--- config.mk ---
export PLATFORM = ihp-sg13g2
export DESIGN_NAME = branch_predictor
export DESIGN_NICKNAME = d
export VERILOG_FILES = /design/src/rtl/branch_predictor_pkg.sv /design/src/rtl/branch_predictor_sat_cnt.sv /design/src/rtl/branch_predictor.sv
export SDC_FILE = /design/constraint.sdc
export NUM_CORES = 1
export LEC_CHECK = 0
export ABC_CLOCK_PERIOD_IN_PS = 3450
export BUFFER_PORTS_ARGS = -buffer_cell sg13g2_buf_2
export CORE_MARGIN = 18
export CORE_UTILIZATION = 30
export CTS_BUF_LIST = sg13g2_buf_4 sg13g2_buf_8 sg13g2_buf_16
export CTS_CLUSTER_DIAMETER = 30
export CTS_CLUSTER_SIZE = 7
export DETAILED_ROUTE_END_ITERATION = 6
export PLACE_DENSITY_LB_ADDON = 0.15
export SLEW_MARGIN = 30
export SYNTH_ARGS = -nofsm -noshare
export SYNTH_HDL_FRONTEND = slang
export SYNTH_HIERARCHICAL = 1
export SYNTH_SLANG_ARGS = --single-unit
export TNS_END_PERCENT = 10
--- constraint.sdc ---
create_clock -name clk -period 3.45 [get_ports clk]
set_input_delay 0.5175 -clock clk [delete_from_list [all_inputs] [get_ports clk]]
set_output_delay 0.5175 -clock clk [all_outputs]
set_load 0.005 [all_outputs]
--- src/rtl/branch_predictor_pkg.sv ---
// rtl/branch_predictor_pkg.sv - shared ISA macros (opcodes, word types) and decode helpers for the branch predictor
`ifndef BP_UTILS_DEFINED
`define BP_UTILS_DEFINED
`define ADDR_TP     logic [31:0]
`define WORD_TP     logic [31:0]
`define OPC_BR      7'b1100011
`define OPC_JAL     7'b1101111
`define NEXT_PC_INC 32'd4
`define TRUE        1'b1
`define FALSE       1'b0
`endif

package branch_predictor_pkg;

  typedef enum logic [1:0] {
    OP_BRANCH,
    OP_JUMP,
    OP_OTHER
  } op_class_e;

  function automatic op_class_e classify(input logic [6:0] opcode);
    case (opcode)
      `OPC_BR:  return OP_BRANCH;
      `OPC_JAL: return OP_JUMP;
      default:  return OP_OTHER;
    endcase
  endfunction

  function automatic logic [31:0] imm_b(input logic [31:0] inst);
    return {{20{inst[31]}}, inst[7], inst[30:25], inst[11:8], 1'b0};
  endfunction

  function automatic logic [31:0] imm_j(input logic [31:0] inst);
    return {{12{inst[31]}}, inst[19:12], inst[20], inst[30:21], 1'b0};
  endfunction

endpackage

--- src/rtl/branch_predictor_sat_cnt.sv ---
// rtl/branch_predictor_sat_cnt.sv - saturating up/down counter next-state logic (module sat_cnt)
module sat_cnt #(
  parameter int W = 2
) (
  input  logic [W-1:0] cur,
  input  logic         inc,
  output logic [W-1:0] nxt
);

  localparam logic [W-1:0] CNT_MAX = '1;
  localparam logic [W-1:0] CNT_MIN = '0;

  always_comb begin
    nxt = cur;
    if (inc && (cur != CNT_MAX)) begin
      nxt = cur + W'(1);
    end else if (!inc && (cur != CNT_MIN)) begin
      nxt = cur - W'(1);
    end
  end

endmodule

--- src/rtl/branch_predictor.sv ---
// rtl/branch_predictor.sv - bimodal/gshare BHT branch predictor; define GSHARE_EN for global-history XOR indexing
module branch_predictor
  import branch_predictor_pkg::*;
#(
  parameter int CNT_W = 2,
  parameter int IDX_W = 8,
  parameter int GHR_W = 8
) (
  input  logic             clk,
  input  logic             rst,
  input  logic             pd_ena,
  input  `ADDR_TP          pd_pc,
  input  `WORD_TP          pd_inst,
  output logic             pd_taken_stat,
  output `WORD_TP          pd_off,
  output logic [IDX_W-1:0] pd_idx,
  input  logic             fb_ena,
  input  logic             fb_taken_stat,
  input  logic [IDX_W-1:0] fb_idx,
  input  logic             fb_miss,
  output logic [31:0]      stat_br_cnt,
  output logic [31:0]      stat_miss_cnt
);

  localparam int BHT_N = 1 << IDX_W;
  localparam logic [CNT_W-1:0] CNT_WEAK_NT = CNT_W'((1 << (CNT_W - 1)) - 1);

  logic [CNT_W-1:0] bht_q [BHT_N];
  logic [GHR_W-1:0] ghr_q, ghr_d;
  logic [31:0]      br_cnt_q, br_cnt_d;
  logic [31:0]      miss_cnt_q, miss_cnt_d;
  logic [CNT_W-1:0] fb_cnt_nxt;
  logic [IDX_W-1:0] pc_idx;
  logic             pc_unused;

  sat_cnt #(.W(CNT_W)) u_sat_cnt (
    .cur (bht_q[fb_idx]),
    .inc (fb_taken_stat),
    .nxt (fb_cnt_nxt)
  );

  assign pc_idx    = pd_pc[IDX_W+1:2];
  assign pc_unused = ^{pd_pc[31:IDX_W+2], pd_pc[1:0]};

`ifdef GSHARE_EN
  logic [IDX_W-1:0] ghr_ext;
  always_comb begin
    ghr_ext = '0;
    ghr_ext[GHR_W-1:0] = ghr_q;
  end
  assign pd_idx = pc_idx ^ ghr_ext;
`else
  // History still shifts in bimodal builds so switching modes keeps identical update timing.
  assign pd_idx = pc_idx;
`endif

  // Prediction reads pre-update state; same-cycle feedback is deliberately not bypassed.
  always_comb begin
    pd_taken_stat = `FALSE;
    pd_off        = `NEXT_PC_INC;
    case (classify(pd_inst[6:0]))
      OP_BRANCH: begin
        pd_taken_stat = bht_q[pd_idx][CNT_W-1];
        pd_off        = imm_b(pd_inst);
      end
      OP_JUMP: begin
        pd_taken_stat = `TRUE;
        pd_off        = imm_j(pd_inst);
      end
      default: ;
    endcase
    if (!pd_ena || rst) begin
      pd_taken_stat = `FALSE;
    end
  end

  always_comb begin
    ghr_d      = (ghr_q << 1) | GHR_W'(fb_taken_stat);
    br_cnt_d   = br_cnt_q + 32'd1;
    miss_cnt_d = fb_miss ? (miss_cnt_q + 32'd1) : miss_cnt_q;
  end

  always_ff @(posedge clk) begin
    if (rst) begin
      for (int i = 0; i < BHT_N; i++) begin
        bht_q[i] <= CNT_WEAK_NT;
      end
      ghr_q      <= '0;
      br_cnt_q   <= '0;
      miss_cnt_q <= '0;
    end else if (fb_ena) begin
      bht_q[fb_idx] <= fb_cnt_nxt;
      ghr_q         <= ghr_d;
      br_cnt_q      <= br_cnt_d;
      miss_cnt_q    <= miss_cnt_d;
    end
  end

  assign stat_br_cnt   = br_cnt_q;
  assign stat_miss_cnt = miss_cnt_q;

endmodule

Word-level counts from Yosys, hierarchy flattened
Memory sizes are Yosys's and may differ from the RTL's.
Cells that the tools add are included.
{ "word_totals": {"n_memories": 1, "mem_bits_rw": 512, "output_inout_bits": 105, "input_bits": 78, "register_bits": 64} }
{ "memory_table": {"columns": ["name", "depth", "word_bits", "read_ports", "rd_clocked_by_memory_dff", "write_ports", "line_no", "text"], "rows": [
  ["bht_q", 256, 2, 2, 0, 256, "branch_predictor.sv:28", "logic [CNT_W-1:0] bht_q [BHT_N];"]
]} }
{ "op_classes": {"eq_ne": 4, "n_mux": 14, "add_sub_neg": 4, "reduce_logical": 9} }
{ "ops": {"columns": ["operator", "n"], "rows": [
  ["$add 32x1->32 const B", 2],
  ["$pmux 32 s2", 1],
  ["$eq 7x7->1 const B", 2],
  ["$mux 8", 1],
  ["$mux 1", 7],
  ["$mux 2", 3],
  ["$pmux 2 s2", 1],
  ["$add 2x1->2 const B", 1],
  ["$eq 2x1->1 const B", 1],
  ["$logic_and 1x1->1", 2],
  ["$logic_not 1->1", 2],
  ["$logic_not 2->1", 1],
  ["$ne 2x2->1 const B", 1],
  ["$pmux 1 s2", 1],
  ["$reduce_and 2->1", 1],
  ["$reduce_bool 2->1", 1],
  ["$reduce_or 2->1", 1],
  ["$sub 2x1->2 const B", 1],
  ["$logic_or 1x1->1", 1]
]} }

Logic depth before layout (Yosys ltp)
Gate-level depths: netlist of run 1.
An unclocked memory read counts as a cell.
{ "depth": {"depth_word": 6, "depth_mapped": 17, "ltp_nobuf": 11} }

By module
The synthesis of run 1 kept the hierarchy.
{ "by_module_without_submodules": {"columns": ["mod", "area_per_inst_um2", "cells_each", "instances"], "rows": [
  ["branch_predictor", 57776.9, 2925, 1],
  ["sat_cnt", 54.4, 6, 1]
]} }

Worst setup path after synthesis of run 1
Ideal clock, no wire load.
{ "synth_path": {"path_kind": "input-to-reg", "from": "in fb_idx[0]", "to": "mem bht_q[247][0]", "setup_ns": 0.123, "t_arrival_ns": 2.508, "required_ns": 3.327, "path_slack_ns": 0.819, "stages": 15, "cell_sequence": "buf_2 > buf_2 > buf_2 > mux4_1 > mux4_1 > a22oi_1 > nand2_1 > or4_1 > nand2b_1 > a21o_1 > inv_1 > buf_1 > buf_1 > buf_1 > a21oi_1"} }
{ "synth_lines": {"columns": ["element", "line_no", "text"], "rows": [
  ["start: declaration", "branch_predictor.sv:19", "input logic [IDX_W-1:0] fb_idx,"],
  ["end: declaration", "branch_predictor.sv:28", null]
]} }

Final worst setup path of run 1
{ "layout_path": {"from": "in pd_pc[2] in the netlist's numbering", "to": "out pd_taken_stat"} }
{ "layout_via": {"elab_chain_cells": 3} }
{ "layout_lines": {"columns": ["element", "line_no", "text"], "rows": [
  ["start: declaration", "branch_predictor.sv:12", "input `ADDR_TP pd_pc,"],
  ["$mem_v2 256x2", null, null],
  ["$pmux 1 s2", "branch_predictor.sv:61", "case (classify(pd_inst[6:0]))"],
  ["$mux 1", "branch_predictor.sv:72", "if (!pd_ena || rst) begin"],
  ["end: declaration", "branch_predictor.sv:14", "output logic pd_taken_stat,"]
]} }
No other way between the ends.

==> flow_metrics.py, run 1 <==
metrics = {
    "critical_path": {
        "worstSetupStartpointType": "input port",
        "crit_chain": "buf_2, buf_4, buf_2, mux4_1, nand2b_1, o21ai_1, a22oi_1, nand4_1, a221oi_1, or3_1, buf_2",
        "worstSetupEndpointType": "output port",
        "cp_common_cell": "buf_2",
        "path_class": "in -> out",
        "worstPathRequired_ns": 2.93,
        "worstPathMaxFanout": 8,
        "cp_slowest_stage_delay_ns": 0.30,
        "worst_path_max_delay_cell": "a221oi_1",
        "worstPathArrival_ns": 2.52,
    },
    "finish": {
        "fin_cells": 4143,
        "n_antenna_cell": 0,
        "syn2layout_area_growth_pct": 34.2,
        "final_layout_size_suffix_gt1_frac": 0.148,
        "fill_cells": 11500,
        "final_net_count": 4062,
    },
    "synth": {
        "yosys_warnings": 4,
        "syn-instance-count": 2931,
        "synthDistinctLibCells": 35,
        "synth-seq-cells": 576,
        "synth_ff_type": "dfrbpq_1",
        "synth_area_um2": 57800,
        "synth.yosys.seq_area_share": 0.488,
        "synth_area_per_cell_um2": 19.7,
    },
    "power": {
        "internal-power_w": 0.0208,
        "switching_share": 0.174,
        "leakagePower_nw": 7660,
        "p_per_area_nw_per_um2": 324,
        "ir_worst_vdd_mv": 13.5,
        "clkPwrFrac": 0.615,
        "switching_power_w": 0.00437,
        "seqPwrFrac": 0.344,
        "p_comb_frac": 0.041,
    },
    "clock_tree": {
        "clkTransAtPathRegs_ns": 0.02,
        "clk_path_buf_depth": 4,
        "cts_post_setup_buffers_inserted": 0,
        "cts_tree": "built",
        "cts_root_buffer": "buf_16",
        "clk_latency_ns": 0.43,
        "cts_max_level": 5,
        "cts_buffers": 265,
        "cts-hold-fix-buffers": 0,
        "cts_sinks": 576,
        "post_cts_resized": 0,
    },
    "timing": {
        "period_share": 0.882,
        "final_hold_viol_count": 0,
        "drv_fanout": 1,
        "maxSlewHeadroom": 0.771,
        "worstMarginPinSlew_ns": 0.574,
        "period_minus_slack_ns": 3.04,
        "finalSetupTns_ns": 0,
        "fin_worst_skew_ns": 0.0145,
        "rsz0062_at_grt": "false",
        "max_freq_ghz": 0.329,
        "drv_slew": 0,
        "setup_viol": 0,
    },
    "flow_run": {
        "drv_cap": 0,
    },
    "placement": {
        "dp_hpwl_um": 108000,
        "dp.cells": 3717,
        "port_buffers": 157,
        "gp_congestion": 0.450,
    },
    "route": {
        "via_per_inst": 5.84,
        "metal4WireLength_um": 2590,
        "routed.top_layer": "Metal5",
        "metal2_length_um": 75000,
        "num_vias": 24200,
        "drc_errors": 0,
        "first_pass_iters": 5,
        "dr_wl_metal3_um": 65700,
        "drtIter0Drc": 1185,
        "wl_um": 143000,
        "drtAntennaViolNets": 0,
        "wl_per_cell_um": 34.6,
    },
    "die": {
        "fp.dieH_um": 475,
        "coreArea_um2": 191000,
        "ioPinCount": 183,
        "fp-row-count": 115,
        "nWellTaps": 0,
        "fp.dieW_um": 475,
        "die_area_um2": 226000,
        "initial_core_util": 0.303,
    },
    "global_routing": {
        "grt_max_degree": 17,
        "grt_antenna_before_repair": 4,
        "grt_pass1_wl_um": 206000,
        "track_usage": 0.0812,
        "gr-total-overflow": 0,
        "grt_pass1_vias": 25600,
    },
    "status": {
        "status": "finished with violations",
        "violations": "max-fanout violations",
    },
    "hold_path": {
        "min-delay-path-class": "reg -> reg",
    },
}
[cell usage in the layout, fill, tap and decap left out, drive strengths merged, types with 97 or more instances in the layout]
| cell | count |
|---|---|
| mux2 | 288 |
| dfrbpq | 576 |
| nor2b | 289 |
| tiehi | 576 |
| nand2 | 256 |
| o21ai | 442 |
| inv | 170 |
| nor2 | 97 |
| mux4 | 211 |
| buf | 831 |
[worst paths after layout]
check	start	to	slack (ns)	depth (start not counted)
worst max-delay path	pd_pc[2]	pd_taken_stat	0.41	11
worst min-delay path	bht_q[21][0]	bht_q[21][0]	0.32	2
worst max register to register	bht_q[234][1]	bht_q[255][0]	1.24	12
worst min register to register	bht_q[21][0]	bht_q[21][0]	0.32	2
[flip-flops by register name, summed over array words and instances, names as in the netlist]
register / flops
bht_q: 512
stat_br_cnt: 32
stat_miss_cnt: 32
[area by class of cell]
class                      instances  area, µm²  share of cell area
inverter                          20        109             0.00140
clock buffer                     276      12500               0.161
timing repair buffer             555       4950              0.0638
tie                              577       4190              0.0540
sequential                       576      28200               0.364
clock inverter                   150        913              0.0118
multi-input combinational       1989      26800               0.345
[routing by layer]
metal	vias up	global-route usage
Metal5	-	0
Metal4	8	0.00138
Metal3	308	0.137
Metal2	11100	0.191
Metal1	12800	-
[critical path, delay by kind of cell]
| kind | cells | cell delay (ns) |
|---|---|---|
| buffers and inverters | 4 | 0.74 |
| muxes | 1 | 0.23 |
| and+or+nand+nor | 3 | 0.49 |
| AOI/OAI and AO/OA | 3 | 0.53 |
[kinds of logic after synthesis]
kind of cell,share of synthesized area
simple gates,0.130
buf+inv,0.0490
flops,0.488
xor+xnor,0.0151
other cells,0.000251
compound gates,0.0885
mux,0.229
[cells in the mapped netlist, types with 3 or more instances]
master      n  area [µm²]
nor2_1     96         697
o21ai_1   442        4010
and4_1      9         131
dfrbpq_1  576       28200
mux4_1    211        8040
or3_1       3        38.1
a21o_1     15         191
nand4_1    17         185
nand3_1    25         227
or2_1       6        54.4
inv_1      20         109
a221oi_1    8         116
a21oi_1    61         553
nor4_1      8        87.1
buf_2      68         617
buf_4      10         145
nor3_1     73         662
nand2_1   256        1860
and2_1     66         599
buf_1     264        1920
xnor2_1    28         406
nand2b_1   25         227
mux2_1    288        5230
nor2b_1   289        2620
xor2_1     32         464
a22oi_1    23         250
[per-stage QoR]
stage | area (µm²) | power [W] | utilization | setup slack (ns) | hold slack (ns)
3_5_place_dp | 64200 | 0.00975 | 0.337 | 0.270 | 0.315
2_1_floorplan | 62000 | 0.00937 | - | 0.819 | 0.287
5_1_grt | 77600 | 0.0257 | 0.407 | 0.210 | 0.284
3_3_place_gp | 64200 | 0.00975 | 0.337 | 0.209 | 0.312
6_report | 77600 | 0.0251 | 0.407 | 0.408 | 0.319
4_1_cts | 77600 | 0.0252 | 0.407 | 0.311 | 0.260
[power by group through the flow]
stage | Combinational [W] | Sequential, W | Clock (W)
floorplan | 0.000666 | 0.00871 | 0
global placement | 0.00104 | 0.00871 | 0
detailed placement | 0.00104 | 0.00871 | 0
CTS | 0.00104 | 0.00865 | 0.0155
global route | 0.00113 | 0.00865 | 0.0159
finish | 0.00104 | 0.00865 | 0.0154
Power figures use the tool's default switching activity.
==> inputs of run 2 (changes only) <==
Settings changed: ABC_AREA set to 1.
==> run 2 against run 1 <==
  * The flow still finishes with violations (max-fanout violations)
  * Count of clock-buffer cells in the layout grew 7
  * Combinational power grew 9.6%
  * Flip-flop and latch count is the same
  * Hold slack lost 0.032 ns
  * Clock skew shrank 0.0015 ns
  * Register-to-register slack lost 0.43 ns
  * Via count grew 23%
  * Synthesized cell count grew 35%
  * Die area shrank 3.4%
  * Routed wire length grew 13%
  * Non-clock buffer count grew 56
  * Largest cell class unchanged
==> flow_metrics.py, run 2 <==
metrics = {
    "die": {
        "initial_core_util": 0.303,
        "coreArea_um2": 184000,
        "fp.dieW_um": 467,
        "fp.dieH_um": 467,
        "fp-row-count": 113,
        "ioPinCount": 183,
        "nWellTaps": 0,
        "die_area_um2": 218000,
    },
    "finish": {
        "final_net_count": 5204,
        "fill_cells": 11400,
        "largest_reg_flops": 512,
        "largest_register": "bht_q",
        "n_antenna_cell": 0,
        "mostFrequentLayoutCells": "inv_1, nor2_1, dfrbpq_1, tiehi, a22oi_1",
        "syn2layout_area_growth_pct": 39.0,
        "fin_cells": 5287,
        "mostFrequentLayoutCell": "inv_1",
        "final_layout_size_suffix_gt1_frac": 0.130,
    },
    "synth": {
        "synth.area.top_cells": "dfrbpq_1, a22oi_1, nor2_1, inv_1, nand2_1",
        "yosysTopAreaCellShare": 0.507,
        "synth-seq-cells": 576,
        "synthDistinctLibCells": 29,
        "synth_area_per_cell_um2": 14.0,
        "synth.yosys.seq_area_share": 0.507,
        "syn-instance-count": 3970,
        "synth_top_area_cell": "dfrbpq_1",
        "synth_common_cells": "inv_1, nor2_1, dfrbpq_1",
        "synth_area_um2": 55700,
        "synth_most_common_cell": "inv_1",
        "synth_ff_type": "dfrbpq_1",
        "yosys_warnings": 4,
    },
    "clock_tree": {
        "cts_tree": "built",
        "cts_sinks": 576,
        "clk_latency_ns": 0.42,
        "cts_buffers": 259,
        "cts-hold-fix-buffers": 0,
        "clkTransAtPathRegs_ns": 0.02,
        "cts_post_setup_buffers_inserted": 0,
        "cts_max_level": 5,
        "cts_root_buffer": "buf_16",
        "clk_path_buf_depth": 4,
        "post_cts_resized": 0,
    },
    "power": {
        "p_per_area_nw_per_um2": 328,
        "p_comb_frac": 0.045,
        "leakagePower_nw": 7140,
        "seqPwrFrac": 0.340,
        "switching_power_w": 0.00458,
        "switching_share": 0.180,
        "clkPwrFrac": 0.615,
        "internal-power_w": 0.0208,
        "ir_worst_vdd_mv": 9.81,
    },
    "critical_path": {
        "worstPathMaxFanout": 8,
        "worstPathArrival_ns": 2.66,
        "path_class": "in -> out",
        "worst_path_max_delay_cell": "buf_1",
        "cp_top_family": "buffers and inverters",
        "cp_slowest_stage_delay_ns": 0.33,
        "rrSetupSlack_ns": 0.81,
        "worstSetupStartpointType": "input port",
        "worstPathRequired_ns": 2.93,
        "cp_num_buf_inv": 5,
        "crit_chain": "buf_2, buf_1, buf_1, a21oi_1, a221oi_1, o21ai_1, nand3_1, nand3_1, nand3_1, a21oi_1, a21oi_1, buf_1, nor2_1, nor3_1, buf_2",
        "worstSetupEndpointType": "output port",
    },
    "flow_run": {
        "drv_cap": 0,
    },
    "route": {
        "wl_per_cell_um": 30.6,
        "drc_errors": 0,
        "drtIter0Drc": 1614,
        "via_per_inst": 5.65,
        "drtAntennaViolNets": 0,
        "first_pass_iters": 5,
        "num_vias": 29900,
        "wl_um": 162000,
    },
    "status": {
        "status": "finished with violations",
        "violations": "max-fanout violations",
    },
    "timing": {
        "fin_worst_skew_ns": 0.0130,
        "setup_viol": 0,
        "drv_slew": 0,
        "maxSlewHeadroom": 0.769,
        "finalSetupTns_ns": 0,
        "max_freq_ghz": 0.314,
        "drv_fanout": 1,
        "final_hold_viol_count": 0,
        "worstMarginPinSlew_ns": 0.579,
        "rsz0062_at_grt": "false",
        "period_share": 0.922,
        "holdWs_ns": 0.287,
        "period_minus_slack_ns": 3.18,
    },
    "global_routing": {
        "gr-total-overflow": 0,
        "track_usage": 0.0949,
        "grt_antenna_before_repair": 1,
        "grt_pass1_wl_um": 234000,
        "grt_pass1_vias": 29900,
        "grt_max_degree": 17,
    },
    "hold_path": {
        "min-delay-path-class": "reg -> reg",
    },
    "placement": {
        "gp_congestion": 0.461,
        "dp_hpwl_um": 122000,
        "dp.cells": 4865,
        "port_buffers": 157,
    },
}
run 2: cell count changes in the layout (fill, tap and decap cells not counted), moves of 28 or more:
| cell | previous run | this run |
|---|---|---|
| a21oi_1 | 61 | 245 |
| a221oi_1 | 8 | 41 |
| a22oi_1 | 23 | 530 |
| and2_1 | 66 | 4 |
| buf_8 | 21 | 61 |
| inv_1 | 117 | 736 |
| mux2_1 | 288 | 2 |
| mux4_1 | 211 | 0 |
| nand2_1 | 256 | 429 |
| nor2_1 | 96 | 629 |
| nor2b_1 | 289 | 11 |
| o21ai_1 | 442 | 317 |
| xnor2_1 | 28 | 0 |
| xor2_1 | 32 | 0 |
run 2: power groups by stage:
stage                     Sequential [W]  Clock, W  Combinational [W]
after floorplan                  0.00870         0           0.000519
after global placement           0.00870         0            0.00113
after detailed placement         0.00870         0            0.00113
after CTS                        0.00865    0.0157            0.00114
after global routing             0.00864    0.0161            0.00125
final                            0.00865    0.0156            0.00114
run 2: final cells by class:
type | count | area (µm²) | share of cell area
Inverter | 657 | 3580 | 0.0462
Multi-Input combinational cell | 2444 | 21700 | 0.281
Clock buffer | 283 | 12600 | 0.163
Clock inverter | 139 | 873 | 0.0113
Timing Repair Buffer | 611 | 6170 | 0.0798
Sequential cell | 576 | 28200 | 0.365
Tie cell | 577 | 4190 | 0.0541
run 2: through the flow:
| step | worst slack, ns | util | cell area (µm²) | total power [W] |
|---|---|---|---|---|
| 6_report | 0.269 | 0.421 | 77400 | 0.0254 |
| 4_1_cts | 0.213 | 0.421 | 77400 | 0.0255 |
| 3_3_place_gp | 0.153 | 0.348 | 63900 | 0.00983 |
| 5_1_grt | 0.0124 | 0.421 | 77400 | 0.0260 |
| 3_5_place_dp | 0.180 | 0.348 | 63900 | 0.00983 |
| 2_1_floorplan | 0.942 | - | 59800 | 0.00922 |
run 2: layer usage:
layer | global-route usage | wire, µm | vias up
Metal5 | 0 | 4 | -
Metal4 | 0.000782 | 5170 | 2
Metal1 | - | - | 15600
Metal3 | 0.161 | 75200 | 666
Metal2 | 0.223 | 81500 | 13600
run 2: path summary, 6_finish.rpt:
kind | start | endpoint | depth (start not counted)
worst max-delay path | pd_pc[2] | pd_taken_stat | 15
worst min-delay path | bht_q[19][0] | bht_q[19][0] | 2
worst max register to register | stat_miss_cnt[0] | stat_miss_cnt[28] | 21
worst min register to register | bht_q[19][0] | bht_q[19][0] | 2
run 2: kinds of logic (layout without fill, tap and decap cells):
family | count (synthesis) | after routing | synth area share
simple gates | 1300 | 1300 | 0.182
compound gates | 1142 | 1142 | 0.208
buf+inv | 948 | 1690 | 0.102
flops | 576 | 576 | 0.507
other cells | 2 | 577 | 0.000261
mux | 2 | 2 | 0.000652
run 2: worst min-delay path, stage by stage, from the launching register on:
cell and delay [ns]:
dfrbpq_1 0.17, inv_1 0.03, a22oi_1 0.05
==> inputs of run 3 (changes only) <==
Settings changed: PLACE_DENSITY set to 0.57, PLACE_DENSITY_LB_ADDON 0.15 to unset.
==> run 3 against run 2 <==
  * The run still ends with max-fanout violations unresolved
  * Combinational power is 4% lower
  * Sequential power barely moved
  * Power decreased by 5.3%
  * Design area shrank 1.8%
  * Via count grew 2.2%
  * Routed wire length decreased by 5.7%
  * Cell count fell by 0.76%
  * Die area unchanged
==> flow_metrics.py, run 3 (synthesis results as in run 2) <==
metrics = {
    "status": {
        "status": "finished with violations",
        "violations": "max-fanout violations",
    },
    "hold_path": {
        "min_to": "bht_q[47][0]",
        "hold_start": "bht_q[47][0]",
        "min-delay-path-class": "reg -> reg",
        "holdPathStages": 2,
    },
    "finish": {
        "mostFrequentLayoutCells": "inv_1, nor2_1, dfrbpq_1, tiehi, a22oi_1",
        "final_layout_size_suffix_gt1_frac": 0.125,
        "fill_cells": 11300,
        "largest_register": "bht_q",
        "n_antenna_cell": 0,
        "final_net_count": 5185,
        "final_area_um2": 76000,
        "syn2layout_area_growth_pct": 36.5,
        "utilization": 0.414,
        "mostFrequentLayoutCell": "inv_1",
        "largest_reg_flops": 512,
    },
    "die": {
        "fp-row-count": 113,
        "fp.dieW_um": 467,
        "fp.dieH_um": 467,
        "die_area_um2": 218000,
        "nWellTaps": 0,
        "coreArea_um2": 184000,
        "ioPinCount": 183,
        "initial_core_util": 0.303,
    },
    "timing": {
        "drv_fanout": 1,
        "setup_viol": 0,
        "rsz0062_at_grt": "false",
        "period_minus_slack_ns": 3.19,
        "max_freq_ghz": 0.313,
        "period_share": 0.925,
        "worstMarginPinSlew_ns": 0.651,
        "holdWs_ns": 0.287,
        "maxSlewHeadroom": 0.740,
        "fin_worst_skew_ns": 0.0182,
        "drv_slew": 0,
        "final_hold_viol_count": 0,
        "finalSetupTns_ns": 0,
    },
    "clock_tree": {
        "clkTransAtPathRegs_ns": 0.02,
        "clk_path_buf_depth": 4,
        "cts_root_buffer": "buf_16",
        "cts_tree": "built",
        "post_cts_resized": 0,
        "cts-hold-fix-buffers": 0,
        "cts_buffers": 231,
        "cts_max_level": 5,
        "cts_sinks": 576,
        "cts_post_setup_buffers_inserted": 0,
        "clk_latency_ns": 0.42,
    },
    "critical_path": {
        "worstPathMaxFanout": 8,
        "worstPathRequired_ns": 2.93,
        "worstSetupStartpointType": "input port",
        "crit_chain": "buf_2, inv_1, buf_2, buf_1, buf_1, nand2_1, a22oi_1, nand2b_1, nand3_1, nand3_1, nand3_1, nand3_1, a21oi_1, a21oi_1, nor2_1, nor3_1, buf_2",
        "worstPathArrival_ns": 2.67,
        "cp_top_family": "buffers and inverters",
        "cp_common_cell": "nand3_1",
        "worst_path_max_delay_cell": "a21oi_1",
        "r2r-end": "stat_miss_cnt[28]",
        "path_class": "in -> out",
        "worstSetupEndpointType": "output port",
        "rrSetupSlack_ns": 0.87,
        "cp_slowest_stage_delay_ns": 0.22,
        "cp_num_buf_inv": 6,
        "r2r_start": "stat_miss_cnt[0]",
        "r2r_cells": 21,
    },
    "route": {
        "num_vias": 30500,
        "first_pass_iters": 5,
        "drc_errors": 0,
        "metal2_length_um": 75800,
        "wl_per_cell_um": 29.1,
        "drtIter0Drc": 1866,
        "wl_um": 153000,
        "drtAntennaViolNets": 0,
        "dr_wl_metal3_um": 68600,
        "via_per_inst": 5.82,
        "metal4WireLength_um": 8030,
        "routed.top_layer": "Metal5",
    },
    "placement": {
        "post_dp_cell_area_um2": 63800,
        "port_buffers": 157,
        "gp_congestion": 0.481,
        "dp_hpwl_um": 115000,
    },
    "global_routing": {
        "grt_max_degree": 17,
        "grt_antenna_before_repair": 0,
        "gr-total-overflow": 0,
        "track_usage": 0.0888,
        "grt_pass1_vias": 29500,
        "grt_pass1_wl_um": 222000,
    },
    "power": {
        "finalPower_w": 0.0241,
        "leakagePower_nw": 7240,
        "p_per_area_nw_per_um2": 317,
        "ir_worst_vdd_mv": 12.2,
    },
    "flow_run": {
        "drv_cap": 0,
    },
}
[run 3: cell types whose count changed in the layout (fill, tap and decap cells not counted), moves of 4 or more]
cell    change
buf_16     -30
buf_2       +4
buf_1      +19
buf_4       -5
inv_2       -4
inv_1      -26
[run 3: through the flow]
step	cells	setup slack [ns]
after global placement	4874	0.0375
final	5247	0.258
after global routing	5247	0.0339
after floorplan	4545	0.942
after CTS	5247	0.224
after detailed placement	4874	0.0364
[run 3: worst max path at each step]
stage / startpoint / end / depth (start not counted)
floorplan: fb_idx[0] / bht_q[216][1] / 20
global placement: fb_idx[0] / bht_q[227][0] / 20
detailed placement: fb_idx[0] / bht_q[68][0] / 20
CTS: pd_pc[2] / pd_taken_stat / 16
global route: pd_pc[4] / pd_taken_stat / 17
finish: pd_pc[4] / pd_taken_stat / 17
[run 3: worst reg2reg max path: cells and delay by family (launching register included)]
family | cells | stage delay [ns]
AND/OR/NAND/NOR | 21 | 2.27
flip-flops | 1 | 0.20
[run 3: area by class of cell]
cell class | instances | area [µm²] | area share
clock buffer | 263 | 11500 | 0.151
clock inverter | 110 | 713 | 0.00938
inverter | 657 | 3580 | 0.0471
multi-input combinational | 2444 | 21700 | 0.286
sequential | 576 | 28200 | 0.371
tie | 577 | 4190 | 0.0551
timing repair buffer | 620 | 6060 | 0.0798
[run 3: metal layers]
layer / GRT usage / vias up
Metal1: - / 15600
Metal3: 0.146 / 1005
Metal4: 0.00338 / 21
Metal5: 0.000109 / -
Metal2: 0.212 / 13900
[run 3: report_power, final]
| group | internal, W | switching [W] |
|---|---|---|
| Sequential | 0.00864 | 0.00000490 |
| Clock | 0.0107 | 0.00357 |
| Combinational | 0.000360 | 0.000733 |
